### config.mk
export PLATFORM = asap7
export DESIGN_NAME = mem_bus_arbiter_flat
export DESIGN_NICKNAME = d
export VERILOG_FILES = /design/src/rtl/mem_bus_arbiter_if.sv /design/src/rtl/mem_bus_arbiter.sv /design/src/flat_wrapper.sv
export SDC_FILE = /design/constraint.sdc
export NUM_CORES = 1
export LEC_CHECK = 0
export BUFFER_PORTS_ARGS = -buffer_cell BUFx2_ASAP7_75t_R
export CORE_ASPECT_RATIO = 1.1
export CORE_MARGIN = 2.5
export CORE_UTILIZATION = 36
export CORNER = TC
export CTS_CLUSTER_SIZE = 30
export DETAILED_ROUTE_END_ITERATION = 16
export PLACE_DENSITY = 0.88
export SLEW_MARGIN = 20
export SYNTH_ARGS = -nofsm -noshare
export SYNTH_HDL_FRONTEND = slang
export SYNTH_SLANG_ARGS = --single-unit
### constraint.sdc
# times in ps, capacitances in fF
create_clock -name clk -period 330 [get_ports clk]
set_input_delay 49.5 -clock clk [delete_from_list [all_inputs] [get_ports clk]]
set_output_delay 49.5 -clock clk [all_outputs]
set_load 3 [all_outputs]
### src/rtl/mem_bus_arbiter_if.sv
// Bundle of the two cache-controller ports and the external memory port
// shared through mem_bus_arbiter.
interface mem_bus_arbiter_if;
    logic        m0_cs_i;
    logic        m0_we_i;
    logic [31:0] m0_addr_i;
    logic [31:0] m0_data_i;
    logic [31:0] m0_data_o;
    logic        m0_ack_o;

    logic        m1_cs_i;
    logic        m1_we_i;
    logic [31:0] m1_addr_i;
    logic [31:0] m1_data_i;
    logic [31:0] m1_data_o;
    logic        m1_ack_o;

    logic        mem_cs_o;
    logic        mem_we_o;
    logic [31:0] mem_addr_o;
    logic [31:0] mem_data_o;
    logic [31:0] mem_data_i;
    logic        mem_ack_i;

    logic [1:0]  gnt_o;
    logic        bus_err_o;

    // slave is the arbiter's view; master is the masters-plus-memory side.
    modport slave (
        input  m0_cs_i, m0_we_i, m0_addr_i, m0_data_i,
        input  m1_cs_i, m1_we_i, m1_addr_i, m1_data_i,
        input  mem_data_i, mem_ack_i,
        output m0_data_o, m0_ack_o, m1_data_o, m1_ack_o,
        output mem_cs_o, mem_we_o, mem_addr_o, mem_data_o,
        output gnt_o, bus_err_o
    );

    modport master (
        output m0_cs_i, m0_we_i, m0_addr_i, m0_data_i,
        output m1_cs_i, m1_we_i, m1_addr_i, m1_data_i,
        output mem_data_i, mem_ack_i,
        input  m0_data_o, m0_ack_o, m1_data_o, m1_ack_o,
        input  mem_cs_o, mem_we_o, mem_addr_o, mem_data_o,
        input  gnt_o, bus_err_o
    );
endinterface

### src/rtl/mem_bus_arbiter.sv
// Two-master burst arbiter for the external memory bus (m0 = I-cache, m1 = D-cache)
// with a mandatory one-cycle turnaround between owners and a sticky ack-timeout flag.
module mem_bus_arbiter #(
    parameter bit          RR_EN   = 1'b0,
    parameter int unsigned TIMEOUT = 255
) (
    input  logic             clk,
    input  logic             rst,
    mem_bus_arbiter_if.slave bus
);

    typedef enum logic [1:0] {IDLE, OWN0, OWN1} state_t;

    // Counting stops one short so the flag lands in the same edge that to_cnt reaches TIMEOUT.
    localparam logic [15:0] TIMEOUT_CNT = 16'(TIMEOUT);

    state_t      state;
    state_t      state_next;
    logic        last_gnt;
    logic [15:0] to_cnt;
    logic        bus_err;
    logic        owner_cs;
    logic        enter0;
    logic        enter1;

    assign enter0 = (state == IDLE) && (state_next == OWN0);
    assign enter1 = (state == IDLE) && (state_next == OWN1);

    always_ff @(posedge clk) begin
        if (!rst) begin
            state    <= IDLE;
            last_gnt <= 1'b0;
            to_cnt   <= '0;
            bus_err  <= 1'b0;
        end else begin
            state <= state_next;
            if (enter0 || enter1) begin
                last_gnt <= enter1;
                to_cnt   <= '0;
            end else if (owner_cs) begin
                if (bus.mem_ack_i) begin
                    to_cnt <= '0;
                end else if (to_cnt != 16'hFFFF) begin
                    to_cnt <= to_cnt + 16'd1;
                end
            end
            if (owner_cs && !bus.mem_ack_i && (to_cnt >= TIMEOUT_CNT - 16'd1)) begin
                bus_err <= 1'b1;
            end
        end
    end

    always_comb begin
        state_next = state;
        case (state)
            IDLE: begin
                if (bus.m0_cs_i && bus.m1_cs_i) begin
                    state_next = (RR_EN && last_gnt) ? OWN0 : OWN1;
                end else if (bus.m1_cs_i) begin
                    state_next = OWN1;
                end else if (bus.m0_cs_i) begin
                    state_next = OWN0;
                end
            end
            OWN0:    if (!bus.m0_cs_i) state_next = IDLE;
            OWN1:    if (!bus.m1_cs_i) state_next = IDLE;
            default: state_next = IDLE;
        endcase
    end

    // Everything defaults to zero so IDLE and the non-owner see a quiet bus.
    always_comb begin
        bus.mem_cs_o   = 1'b0;
        bus.mem_we_o   = 1'b0;
        bus.mem_addr_o = '0;
        bus.mem_data_o = '0;
        bus.m0_ack_o   = 1'b0;
        bus.m0_data_o  = '0;
        bus.m1_ack_o   = 1'b0;
        bus.m1_data_o  = '0;
        bus.gnt_o      = 2'b00;
        bus.bus_err_o  = bus_err;
        owner_cs       = 1'b0;
        case (state)
            OWN0: begin
                bus.gnt_o      = 2'b01;
                bus.mem_cs_o   = bus.m0_cs_i;
                bus.mem_we_o   = bus.m0_we_i;
                bus.mem_addr_o = bus.m0_addr_i;
                bus.mem_data_o = bus.m0_data_i;
                bus.m0_ack_o   = bus.mem_ack_i;
                bus.m0_data_o  = bus.mem_data_i;
                owner_cs       = bus.m0_cs_i;
            end
            OWN1: begin
                bus.gnt_o      = 2'b10;
                bus.mem_cs_o   = bus.m1_cs_i;
                bus.mem_we_o   = bus.m1_we_i;
                bus.mem_addr_o = bus.m1_addr_i;
                bus.mem_data_o = bus.m1_data_i;
                bus.m1_ack_o   = bus.mem_ack_i;
                bus.m1_data_o  = bus.mem_data_i;
                owner_cs       = bus.m1_cs_i;
            end
            default: ;
        endcase
    end

endmodule

### src/flat_wrapper.sv
// flat-port wrapper written by rule: the top's interface ports become plain ports
module mem_bus_arbiter_flat 
#(
    parameter bit          RR_EN   = 1'b0,
    parameter int unsigned TIMEOUT = 255
)
  (clk, rst, bus_m0_cs_i, bus_m0_we_i, bus_m0_addr_i, bus_m0_data_i, bus_m1_cs_i, bus_m1_we_i, bus_m1_addr_i, bus_m1_data_i, bus_mem_data_i, bus_mem_ack_i, bus_m0_data_o, bus_m0_ack_o, bus_m1_data_o, bus_m1_ack_o, bus_mem_cs_o, bus_mem_we_o, bus_mem_addr_o, bus_mem_data_o, bus_gnt_o, bus_bus_err_o);
  mem_bus_arbiter_if bus_i ();
  input  logic clk;
  input  logic rst;
  input wire logic [$bits(bus_i.m0_cs_i)-1:0] bus_m0_cs_i;
  input wire logic [$bits(bus_i.m0_we_i)-1:0] bus_m0_we_i;
  input wire logic [$bits(bus_i.m0_addr_i)-1:0] bus_m0_addr_i;
  input wire logic [$bits(bus_i.m0_data_i)-1:0] bus_m0_data_i;
  input wire logic [$bits(bus_i.m1_cs_i)-1:0] bus_m1_cs_i;
  input wire logic [$bits(bus_i.m1_we_i)-1:0] bus_m1_we_i;
  input wire logic [$bits(bus_i.m1_addr_i)-1:0] bus_m1_addr_i;
  input wire logic [$bits(bus_i.m1_data_i)-1:0] bus_m1_data_i;
  input wire logic [$bits(bus_i.mem_data_i)-1:0] bus_mem_data_i;
  input wire logic [$bits(bus_i.mem_ack_i)-1:0] bus_mem_ack_i;
  output wire logic [$bits(bus_i.m0_data_o)-1:0] bus_m0_data_o;
  output wire logic [$bits(bus_i.m0_ack_o)-1:0] bus_m0_ack_o;
  output wire logic [$bits(bus_i.m1_data_o)-1:0] bus_m1_data_o;
  output wire logic [$bits(bus_i.m1_ack_o)-1:0] bus_m1_ack_o;
  output wire logic [$bits(bus_i.mem_cs_o)-1:0] bus_mem_cs_o;
  output wire logic [$bits(bus_i.mem_we_o)-1:0] bus_mem_we_o;
  output wire logic [$bits(bus_i.mem_addr_o)-1:0] bus_mem_addr_o;
  output wire logic [$bits(bus_i.mem_data_o)-1:0] bus_mem_data_o;
  output wire logic [$bits(bus_i.gnt_o)-1:0] bus_gnt_o;
  output wire logic [$bits(bus_i.bus_err_o)-1:0] bus_bus_err_o;
  assign bus_i.m0_cs_i = bus_m0_cs_i;
  assign bus_i.m0_we_i = bus_m0_we_i;
  assign bus_i.m0_addr_i = bus_m0_addr_i;
  assign bus_i.m0_data_i = bus_m0_data_i;
  assign bus_i.m1_cs_i = bus_m1_cs_i;
  assign bus_i.m1_we_i = bus_m1_we_i;
  assign bus_i.m1_addr_i = bus_m1_addr_i;
  assign bus_i.m1_data_i = bus_m1_data_i;
  assign bus_i.mem_data_i = bus_mem_data_i;
  assign bus_i.mem_ack_i = bus_mem_ack_i;
  assign bus_m0_data_o = bus_i.m0_data_o;
  assign bus_m0_ack_o = bus_i.m0_ack_o;
  assign bus_m1_data_o = bus_i.m1_data_o;
  assign bus_m1_ack_o = bus_i.m1_ack_o;
  assign bus_mem_cs_o = bus_i.mem_cs_o;
  assign bus_mem_we_o = bus_i.mem_we_o;
  assign bus_mem_addr_o = bus_i.mem_addr_o;
  assign bus_mem_data_o = bus_i.mem_data_o;
  assign bus_gnt_o = bus_i.gnt_o;
  assign bus_bus_err_o = bus_i.bus_err_o;
  mem_bus_arbiter #(.RR_EN(RR_EN), .TIMEOUT(TIMEOUT)) u_core (.clk(clk), .rst(rst), .bus(bus_i));
endmodule
==> impl_metrics.toml, run 1 <==
[timing]
hold_viol_final = 0
slew_headroom_pct = 74.3
clock.fmax_ghz = 2.98
period_share_pct = 102
tns_ps = -26.1
slew_viol_final = 0
min_period_ps = 335
worst_pin_slew_ps = 82.3
clock_skew_ps = 4.14
setup_viol_count_final = 16
hold_ws_ps = 16.7
fin_ws_ps = -5.38

[logic_synthesis]
synth_top_area_cell = "AO22x1"
yosysTopAreaCellShare_pct = 26.4
synth_cells = 278
avgSynthCellArea_um2 = 0.116
yosys-top-cells-area = "AO22x1 26%, AND3x1 21%, DFFHQNx1 17%"
ys.flop_type = "DFFHQNx1"
synthArstFlopShare_pct = 0
ys_types = 35
syn_area_um2 = 32.3
yosys_warnings = 1
syn_nets = 445
ys_seq_elements = 19
ys_seq_area_share_pct = 17.2

[drt]
drt_iter0_drc = 150
wl_m2_um = 575
num_vias = 4519
routed.top_layer = "M5"
final_antenna_net_count = 0
firstDrtPassIters = 3
avgViaCountPerCell = 7.08
wl_m3_um = 855
drc = 0
wl_m4_um = 474
routed_wl_um = 2150
wl_per_cell_um = 3.37

[placement]
place.detailed.hpwl_um = 1930
place.gp.congestion = 0.583
port-buffer-count = 301
placedCellCount = 630

[clocking]
clkSlewWorstSetupHoldPaths_ps = 33
cts_tree = "done"
clock-sinks = 19
cts_root_buffer = "BUFx2"
cts_buffer_depth = 2
htree_levels = 1
cts_buffers = 3
insertion_delay_ps = 46

[worst_hold_path]
hp-class = "primary input to flip-flop"

[flow_run]
maxCapViolCount = 0

[final_layout]
fill_cells = 504
syn_to_final_growth_pct = 72.1
diodes = 0
fin_cells = 638
final_common_cell = "BUFx2"
final_cell_mix = "305 x BUFx2, 76 x AND3x1, 64 x AO22x1"
final_util_pct = 63.7
fin_nets = 734
drive_above_1_share_pct = 61.8

[critical_path]
cp_slowest_cell = "DFFHQNx1"
cp_max_fo = 66
arrival_ps = 286
cp.required_ps = 281
startpoint_type = "flip-flop"
path_cells = "BUFx3 > INVx3 > AND2x2 > BUFx10 > AO22x2 > BUFx2"
critical_path_class = "flip-flop to output port"
r2r_slack_ps = 39
end_kind = "output port"
worst_path_largest_cell_delay_ps = 67

[floorplan]
io_pins = 302
coreArea_um2 = 87.1
fp.dieW_um = 14.0
start_util_pct = 37.0
rows = 36
fp.dieH_um = 14.9
dieArea_um2 = 209

[global_route]
grt_pass1_wl_um = 2870
grt_max_degree = 67
grt_use_total_pct = 11.4
overflow = 0
grt_pass1_vias = 4120

[pwr]
vdd_drop_max_mv = 1.35
leakage_uw = 0.0530
powerDensity_mw_per_mm2 = 4210

[outcome]
status = "finished, violations left"
violations = "setup timing"
[cells in the mapped netlist, types with 3 or more instances]
cell type	count
NOR2x1	3
NAND2x1	4
DFFHQNx1	19
OR3x1	4
OA21x2	4
AO21x1	4
AND3x1	76
OR4x2	3
AO32x1	4
BUFx6f	3
OR2x2	4
OA211x2	4
INVx1	14
AO22x1	65
AND2x2	5
AOI21x1	4
OAI21x1	7
BUFx2	27
OR4x1	3
[metal layers]
layer  track usage (%)  up-vias
M7                   0        -
M6                   0        0
M5                7.31        0
M4                11.5      159
M3                20.1      503
M2                18.1     2199
M1                   -     1658
[registers in the layout, indices dropped and copies added (netlist names)]
signal,cells
u_core.bus.bus_err_o,1
u_core.state,2
u_core.to_cnt,16
[final timing paths]
| path | from | end | depth (start not counted) |
|---|---|---|---|
| setup reg to reg | u_core.state[0]$_SDFF_PN0_ | u_core.to_cnt[8]$_SDFFE_PP0P_ | 7 |
| hold reg to reg | u_core.bus.bus_err_o$_SDFFE_PN0P_ | u_core.bus.bus_err_o$_SDFFE_PN0P_ | 1 |
| setup / recovery | u_core.state[0]$_SDFF_PN0_ | bus_mem_data_o[9] | 6 |
| hold / removal | bus_m1_cs_i | u_core.state[1]$_SDFF_PN0_ | 2 |
[report_power, final]
group          switching (µW)  internal [µW]  total [µW]
registers               0.477           68.0        68.5
clock network            20.7           12.4        33.1
logic                    67.7           64.6         132
[worst max-delay path, delay by kind of cell, from the launching register on]
family	cells	cell delay [ps]
flops	1	67
buf+inv	4	84
compound gates	1	44
simple gates	1	20
[stage by stage]
| stage | power, µW | setup slack, ps | cell area [µm²] |
|---|---|---|---|
| after floorplan | 137 | 64.4 | 32.3 |
| after global placement | 201 | 41.3 | 54.6 |
| after detailed placement | 202 | 41.7 | 54.6 |
| after CTS | 234 | 2.10 | 55.3 |
| after global routing | 242 | -8.36 | 55.5 |
| final | 234 | -5.38 | 55.5 |
[layout make-up]
| class | instances | area (µm²) | area share [%] |
|---|---|---|---|
| Timing Repair Buffer | 316 | 23.6 | 42.5 |
| Multi-Input combinational cell | 211 | 23.2 | 41.9 |
| Inverter | 16 | 0.744 | 1.34 |
| Clock buffer | 4 | 0.292 | 0.525 |
| Tap cell | 72 | 2.10 | 3.78 |
| Sequential cell | 19 | 5.54 | 9.98 |
[what timing repair did]
| item | 4_1_cts | 5_1_grt |
|---|---|---|
| pin swaps | 0 | 1 |
| setup endpoints to repair | 65 | 65 |
| hold buffers | 0 | 0 |
| resized for setup | 3 | 5 |
| setup buffers | 3 | 0 |
| gates cloned | 0 | 1 |
[logic make-up after synthesis]
| logic type | count (synthesis) | synth area share [%] |
|---|---|---|
| DFF | 19 | 17.2 |
| buffers and inverters | 48 | 10.8 |
| and+or+nand+nor | 111 | 32.3 |
| AOI/OAI and AO/OA | 99 | 39.2 |
| xor gates and xnor gates | 1 | 0.497 |
No activity file was read; power rests on OpenSTA's default activity.
==> inputs of run 2 (changes only) <==
--- a/config.mk
+++ b/config.mk
@@ -12,7 +12,7 @@
 export CORNER = TC
 export CTS_CLUSTER_SIZE = 30
 export DETAILED_ROUTE_END_ITERATION = 16
-export PLACE_DENSITY = 0.88
+export PLACE_DENSITY = 0.83
 export SLEW_MARGIN = 20
 export SYNTH_ARGS = -nofsm -noshare
 export SYNTH_HDL_FRONTEND = slang
==> constraint.sdc (replaced) <==
# times in ps, capacitances in fF
create_clock -name clk -period 370 [get_ports clk]
set_input_delay 55.5 -clock clk [delete_from_list [all_inputs] [get_ports clk]]
set_output_delay 55.5 -clock clk [all_outputs]
set_load 3 [all_outputs]
==> run 2 against run 1 <==
The flow now finishes without violations. Setup slack improved by 19 ps. Die area stayed put. Non-clock buffer count down 8. Register-to-register slack improved by 42 ps. First-iteration DRC count is 5.3% higher. Sequential share of layout area increased by 0.19 points. Final area is 1.7% lower. Critical path depth shrank 1. Clock power decreased by 8.8%. Combinational power down 14%. Critical path type unchanged. Count of clock-buffer cells in the layout unchanged.
==> impl_metrics.toml, run 2 (synthesized netlist as in run 1, its figures left out) <==
[critical_path]
critical_path_class = "flip-flop to output port"
crit_path_end = "bus_mem_addr_o[5]"
cp.required_ps = 315
startpoint = "u_core.state[0]$_SDFF_PN0_"
r2r_slack_ps = 81
end_kind = "output port"
timing.rr.end = "u_core.to_cnt[8]$_SDFFE_PP0P_"
arrival_ps = 301
startpoint_type = "flip-flop"
cp_max_fo = 35
rr_startpoint = "u_core.state[0]$_SDFF_PN0_"
r2r_cells = 5

[final_layout]
design_area_um2 = 54.6
largest_register_ffs = 16
fill_cells = 472
regMostFlops = "u_core.to_cnt"
final_cell_mix = "305 x BUFx2, 76 x AND3x1, 65 x AO22x1"
syn_to_final_growth_pct = 69.3
diodes = 0
final_common_cell = "BUFx2"
fin_nets = 726
drive_above_1_share_pct = 61.3

[drt]
wl_per_cell_um = 3.30
final_antenna_net_count = 0
avgViaCountPerCell = 7.11
firstDrtPassIters = 4
routed_wl_um = 2080
drt_iter0_drc = 158
drc = 0
num_vias = 4477

[pwr]
vdd_drop_max_mv = 1.22
leakage_uw = 0.0511
powerDensity_mw_per_mm2 = 3770

[timing]
tns_ps = 0
period_share_pct = 96.3
rsz0062_at_grt = "false"
clock.fmax_ghz = 2.81
setup_viol_count_final = 0
worst_pin_slew_ps = 123
clock_skew_ps = 3.99
min_period_ps = 356
slew_headroom_pct = 61.6
slew_viol_final = 0
hold_viol_final = 0

[global_route]
grt_max_degree = 67
grt_use_total_pct = 11.0
grt_pass1_wl_um = 2800
grt_pass1_vias = 3938
overflow = 0

[flow_run]
maxCapViolCount = 0

[outcome]
status = "complete, no violations"

[worst_hold_path]
hp-class = "primary input to flip-flop"

[placement]
dpl_cell_area_um2 = 54.2
place.detailed.hpwl_um = 1870
port-buffer-count = 301
place.gp.congestion = 0.579

[floorplan]
fp.dieW_um = 14.0
fp.dieH_um = 14.9
dieArea_um2 = 209
start_util_pct = 37.0
rows = 36
coreArea_um2 = 87.1
io_pins = 302

[clocking]
cts_tree = "done"
postCtsSetupBuffers = 0
clock-sinks = 19
htree_levels = 1
clkSlewWorstSetupHoldPaths_ps = 34
insertion_delay_ps = 47
cts_buffers = 3
cts_buffer_depth = 2
cts_root_buffer = "BUFx2"
run 2: cell count changes in the layout (fill, tap and decap cells not counted), sizes merged:
| cell | delta |
|---|---|
| BUF | -8 |
run 2: final cells by class:
cell class                      instances  area [µm²]  area share [%]
Multi-Input combinational cell        211        23.3            42.7
Tap cell                               72        2.10            3.85
Inverter                               16       0.744            1.36
Clock buffer                            4       0.292           0.534
Timing Repair Buffer                  308        22.6            41.4
Sequential cell                        19        5.55            10.2
run 2: power breakdown:
part / switching (µW) / internal [µW] / total [µW]
Sequential: 0.675 / 60.7 / 61.4
Combinational: 58.6 / 55.6 / 114
Clock: 19.2 / 11.1 / 30.2
run 2: worst max-delay path: stages (launching register included):
cell,delay [ps]
DFFHQNx2,85
INVx3,34
AND2x2,27
BUFx3,39
AO22x1,37
BUFx2,25
run 2: routing by layer:
layer  track usage, %  wire, µm  vias up
M7                  0         0        -
M6                  0         0        0
M5               8.07       268        0
M4               10.2       426      176
M3               18.5       801      475
M2               18.6       585     2184
M1                  -         -     1642
run 2: through the flow:
stage	hold WS [ps]	cells	util (%)	setup slack [ps]	total power, µW
finish	21.3	630	62.7	13.6	206
global route	20.8	630	62.7	0.870	212
CTS	21.8	630	62.6	5.92	206
detailed placement	53.5	626	62.2	62.7	179
global placement	53.2	626	62.2	66.7	178
floorplan	51.3	278	-	104	122
run 2: what timing repair did:
item                       CTS  global route
gates resized for setup      0             3
hold buffers                 0             0
setup endpoints to repair    0            65
run 2: how the worst min path moves through the flow:
stage,from,endpoint,slack (ps),depth (start not counted)
6_report,bus_m1_cs_i,u_core.state[1]$_SDFF_PN0_,21,2
5_1_grt,bus_m1_cs_i,u_core.state[1]$_SDFF_PN0_,21,2
4_1_cts,bus_m1_cs_i,u_core.state[1]$_SDFF_PN0_,22,2
3_5_place_dp,u_core.bus.bus_err_o$_SDFFE_PN0P_,u_core.bus.bus_err_o$_SDFFE_PN0P_,54,1
3_3_place_gp,u_core.bus.bus_err_o$_SDFFE_PN0P_,u_core.bus.bus_err_o$_SDFFE_PN0P_,53,1
2_1_floorplan,u_core.bus.bus_err_o$_SDFFE_PN0P_,u_core.bus.bus_err_o$_SDFFE_PN0P_,51,1
==> inputs of run 3 (changes only) <==
--- a/config.mk
+++ b/config.mk
@@ -12,6 +12,7 @@
 export CORNER = TC
 export CTS_CLUSTER_SIZE = 30
 export DETAILED_ROUTE_END_ITERATION = 16
+export MAX_ROUTING_LAYER = M5
 export PLACE_DENSITY = 0.83
 export SLEW_MARGIN = 20
 export SYNTH_ARGS = -nofsm -noshare
==> run 3 against run 2 <==
Global-route usage is 3.4 points higher. First-iteration DRC count is 47% lower. Fmax is 4.4% higher. Combinational power hardly changed. Sequential power hardly changed. Register-to-register slack better by 5 ps. Largest cell class unchanged. Cell count stayed put. Power hardly changed.
==> impl_metrics.toml, run 3 (synthesized netlist as in run 1, its figures left out) <==
[timing]
hold_viol_final = 0
setup_viol_count_final = 0
period_share_pct = 92.3
rsz0062_at_grt = "false"
slew_viol_final = 0
clock.fmax_ghz = 2.93
clock_skew_ps = 3.53
min_period_ps = 342
slew_headroom_pct = 62.2
fin_ws_ps = 28.5
worst_pin_slew_ps = 121
tns_ps = 0

[final_layout]
fill_cells = 506
final_util_pct = 62.6
largest_register_ffs = 16
drive_above_1_share_pct = 61.1
regMostFlops = "u_core.to_cnt"
fin_nets = 726
final_cell_mix = "305 x BUFx2, 76 x AND3x1, 65 x AO22x1"
syn_to_final_growth_pct = 69.2
final_common_cell = "BUFx2"
design_area_um2 = 54.6
diodes = 0

[critical_path]
worst_path_largest_cell_delay_ps = 83
arrival_ps = 286
startpoint = "u_core.state[0]$_SDFF_PN0_"
critical_path_class = "flip-flop to output port"
cp_max_fo = 35
startpoint_type = "flip-flop"
path_cells = "INVx2 > AND2x2 > BUFx3 > AO22x1 > BUFx2"
cp.required_ps = 315
rr_startpoint = "u_core.to_cnt[0]$_SDFFE_PP0P_"
cp_slowest_cell = "DFFHQNx1"
end_kind = "output port"

[global_route]
grt_pass1_wl_um = 2820
overflow = 0
grt_pass1_vias = 3864
grt_use_total_pct = 14.4
grt_max_degree = 67

[drt]
wl_m3_um = 828
final_antenna_net_count = 0
num_vias = 4455
wl_m2_um = 624
wl_m4_um = 391
routed_wl_um = 2100
drc = 0
firstDrtPassIters = 4
wl_per_cell_um = 3.33
avgViaCountPerCell = 7.07
drt_iter0_drc = 84

[clocking]
clock-sinks = 19
cts_root_buffer = "BUFx2"
cts_tree = "done"
postCtsSetupBuffers = 0
htree_levels = 1
cts_buffers = 3
cts_buffer_depth = 2
clkSlewWorstSetupHoldPaths_ps = 32
insertion_delay_ps = 46
cts-hold-fix-buffers = 0

[placement]
port-buffer-count = 301
dpl_cell_area_um2 = 54.2
place_ws_ps = 65.8
place.gp.congestion = 0.657
place.detailed.hpwl_um = 1870

[pwr]
vdd_drop_max_mv = 0.948
p_int_uw = 127
pwr-share-clk_pct = 14.5
powerDensity_mw_per_mm2 = 3770
switching_power_uw = 78.4
p_sw_share_pct = 38.1
power_frac_seq_pct = 29.8
power_frac_comb_pct = 55.7
leakage_uw = 0.0510

[floorplan]
io_pins = 302
rows = 36
dieArea_um2 = 209
fp.dieW_um = 14.0
fp.dieH_um = 14.9
coreArea_um2 = 87.1
start_util_pct = 37.0

[worst_hold_path]
min_from = "bus_m1_cs_i"
hp-class = "primary input to flip-flop"

[flow_run]
maxCapViolCount = 0

[outcome]
status = "complete, no violations"
[run 3: cell count changes in the layout (fill, tap and decap cells not counted)]
| cell | previous run | this run |
|---|---|---|
| DFFHQNx1 | 18 | 19 |
| DFFHQNx2 | 1 | 0 |
| INVx2 | 1 | 2 |
| INVx3 | 1 | 0 |
[run 3: final cells by class]
type                    count  area (µm²)  area share [%]
clock buffers               4       0.292           0.534
multi-input cells         211        23.3            42.7
inverters                  16       0.729            1.34
flip-flops and latches     19        5.54            10.2
repair buffers            308        22.6            41.4
well taps                  72        2.10            3.85
[run 3: routing by layer]
metal / track usage, % / share of wire (%) / vias up
M1: - / - / 1642
M2: 19.5 / 30 / 2183
M3: 19.4 / 40 / 459
M4: 9.00 / 19 / 171
M5: 7.26 / 12 / 0
M6: - / 0 / 0
M7: - / 0 / -
[run 3: what timing repair did]
action	4_1_cts	5_1_grt
resized for setup	0	1
setup endpoints to repair	0	45
hold endpoints to repair	0	0
[run 3: power groups by stage]
stage | logic (µW) | registers, µW | clock network, µW
after floorplan | 58.6 | 63.7 | 0
after global placement | 114 | 64.0 | 0
after detailed placement | 115 | 64.0 | 0
after CTS | 115 | 61.3 | 30.1
after global routing | 119 | 61.3 | 32.0
final | 115 | 61.3 | 29.9
[run 3: worst max-delay path: cells and delay by family (launching register included)]
| family | cells | cell delay [ps] |
|---|---|---|
| AND/OR/NAND/NOR | 1 | 25 |
| AO/OA/AOI/OAI | 1 | 37 |
| buffers and inverters | 3 | 89 |
| flip-flops | 1 | 83 |
[run 3: final timing paths]
check | to | slack [ps] | depth (start not counted)
setup / recovery | bus_mem_data_o[31] | 28 | 5
hold / removal | u_core.state[1]$_SDFF_PN0_ | 22 | 2
setup reg to reg | u_core.to_cnt[13]$_SDFFE_PP0P_ | 86 | 5
hold reg to reg | u_core.bus.bus_err_o$_SDFFE_PN0P_ | 54 | 1
[run 3: through the flow]
stage               total power, µW  instances  hold WS [ps]
floorplan                       122        278          51.3
global placement                178        626          53.8
detailed placement              179        626          54.7
CTS                             206        630          21.1
global route                    212        630          20.7
finish                          206        630          21.6
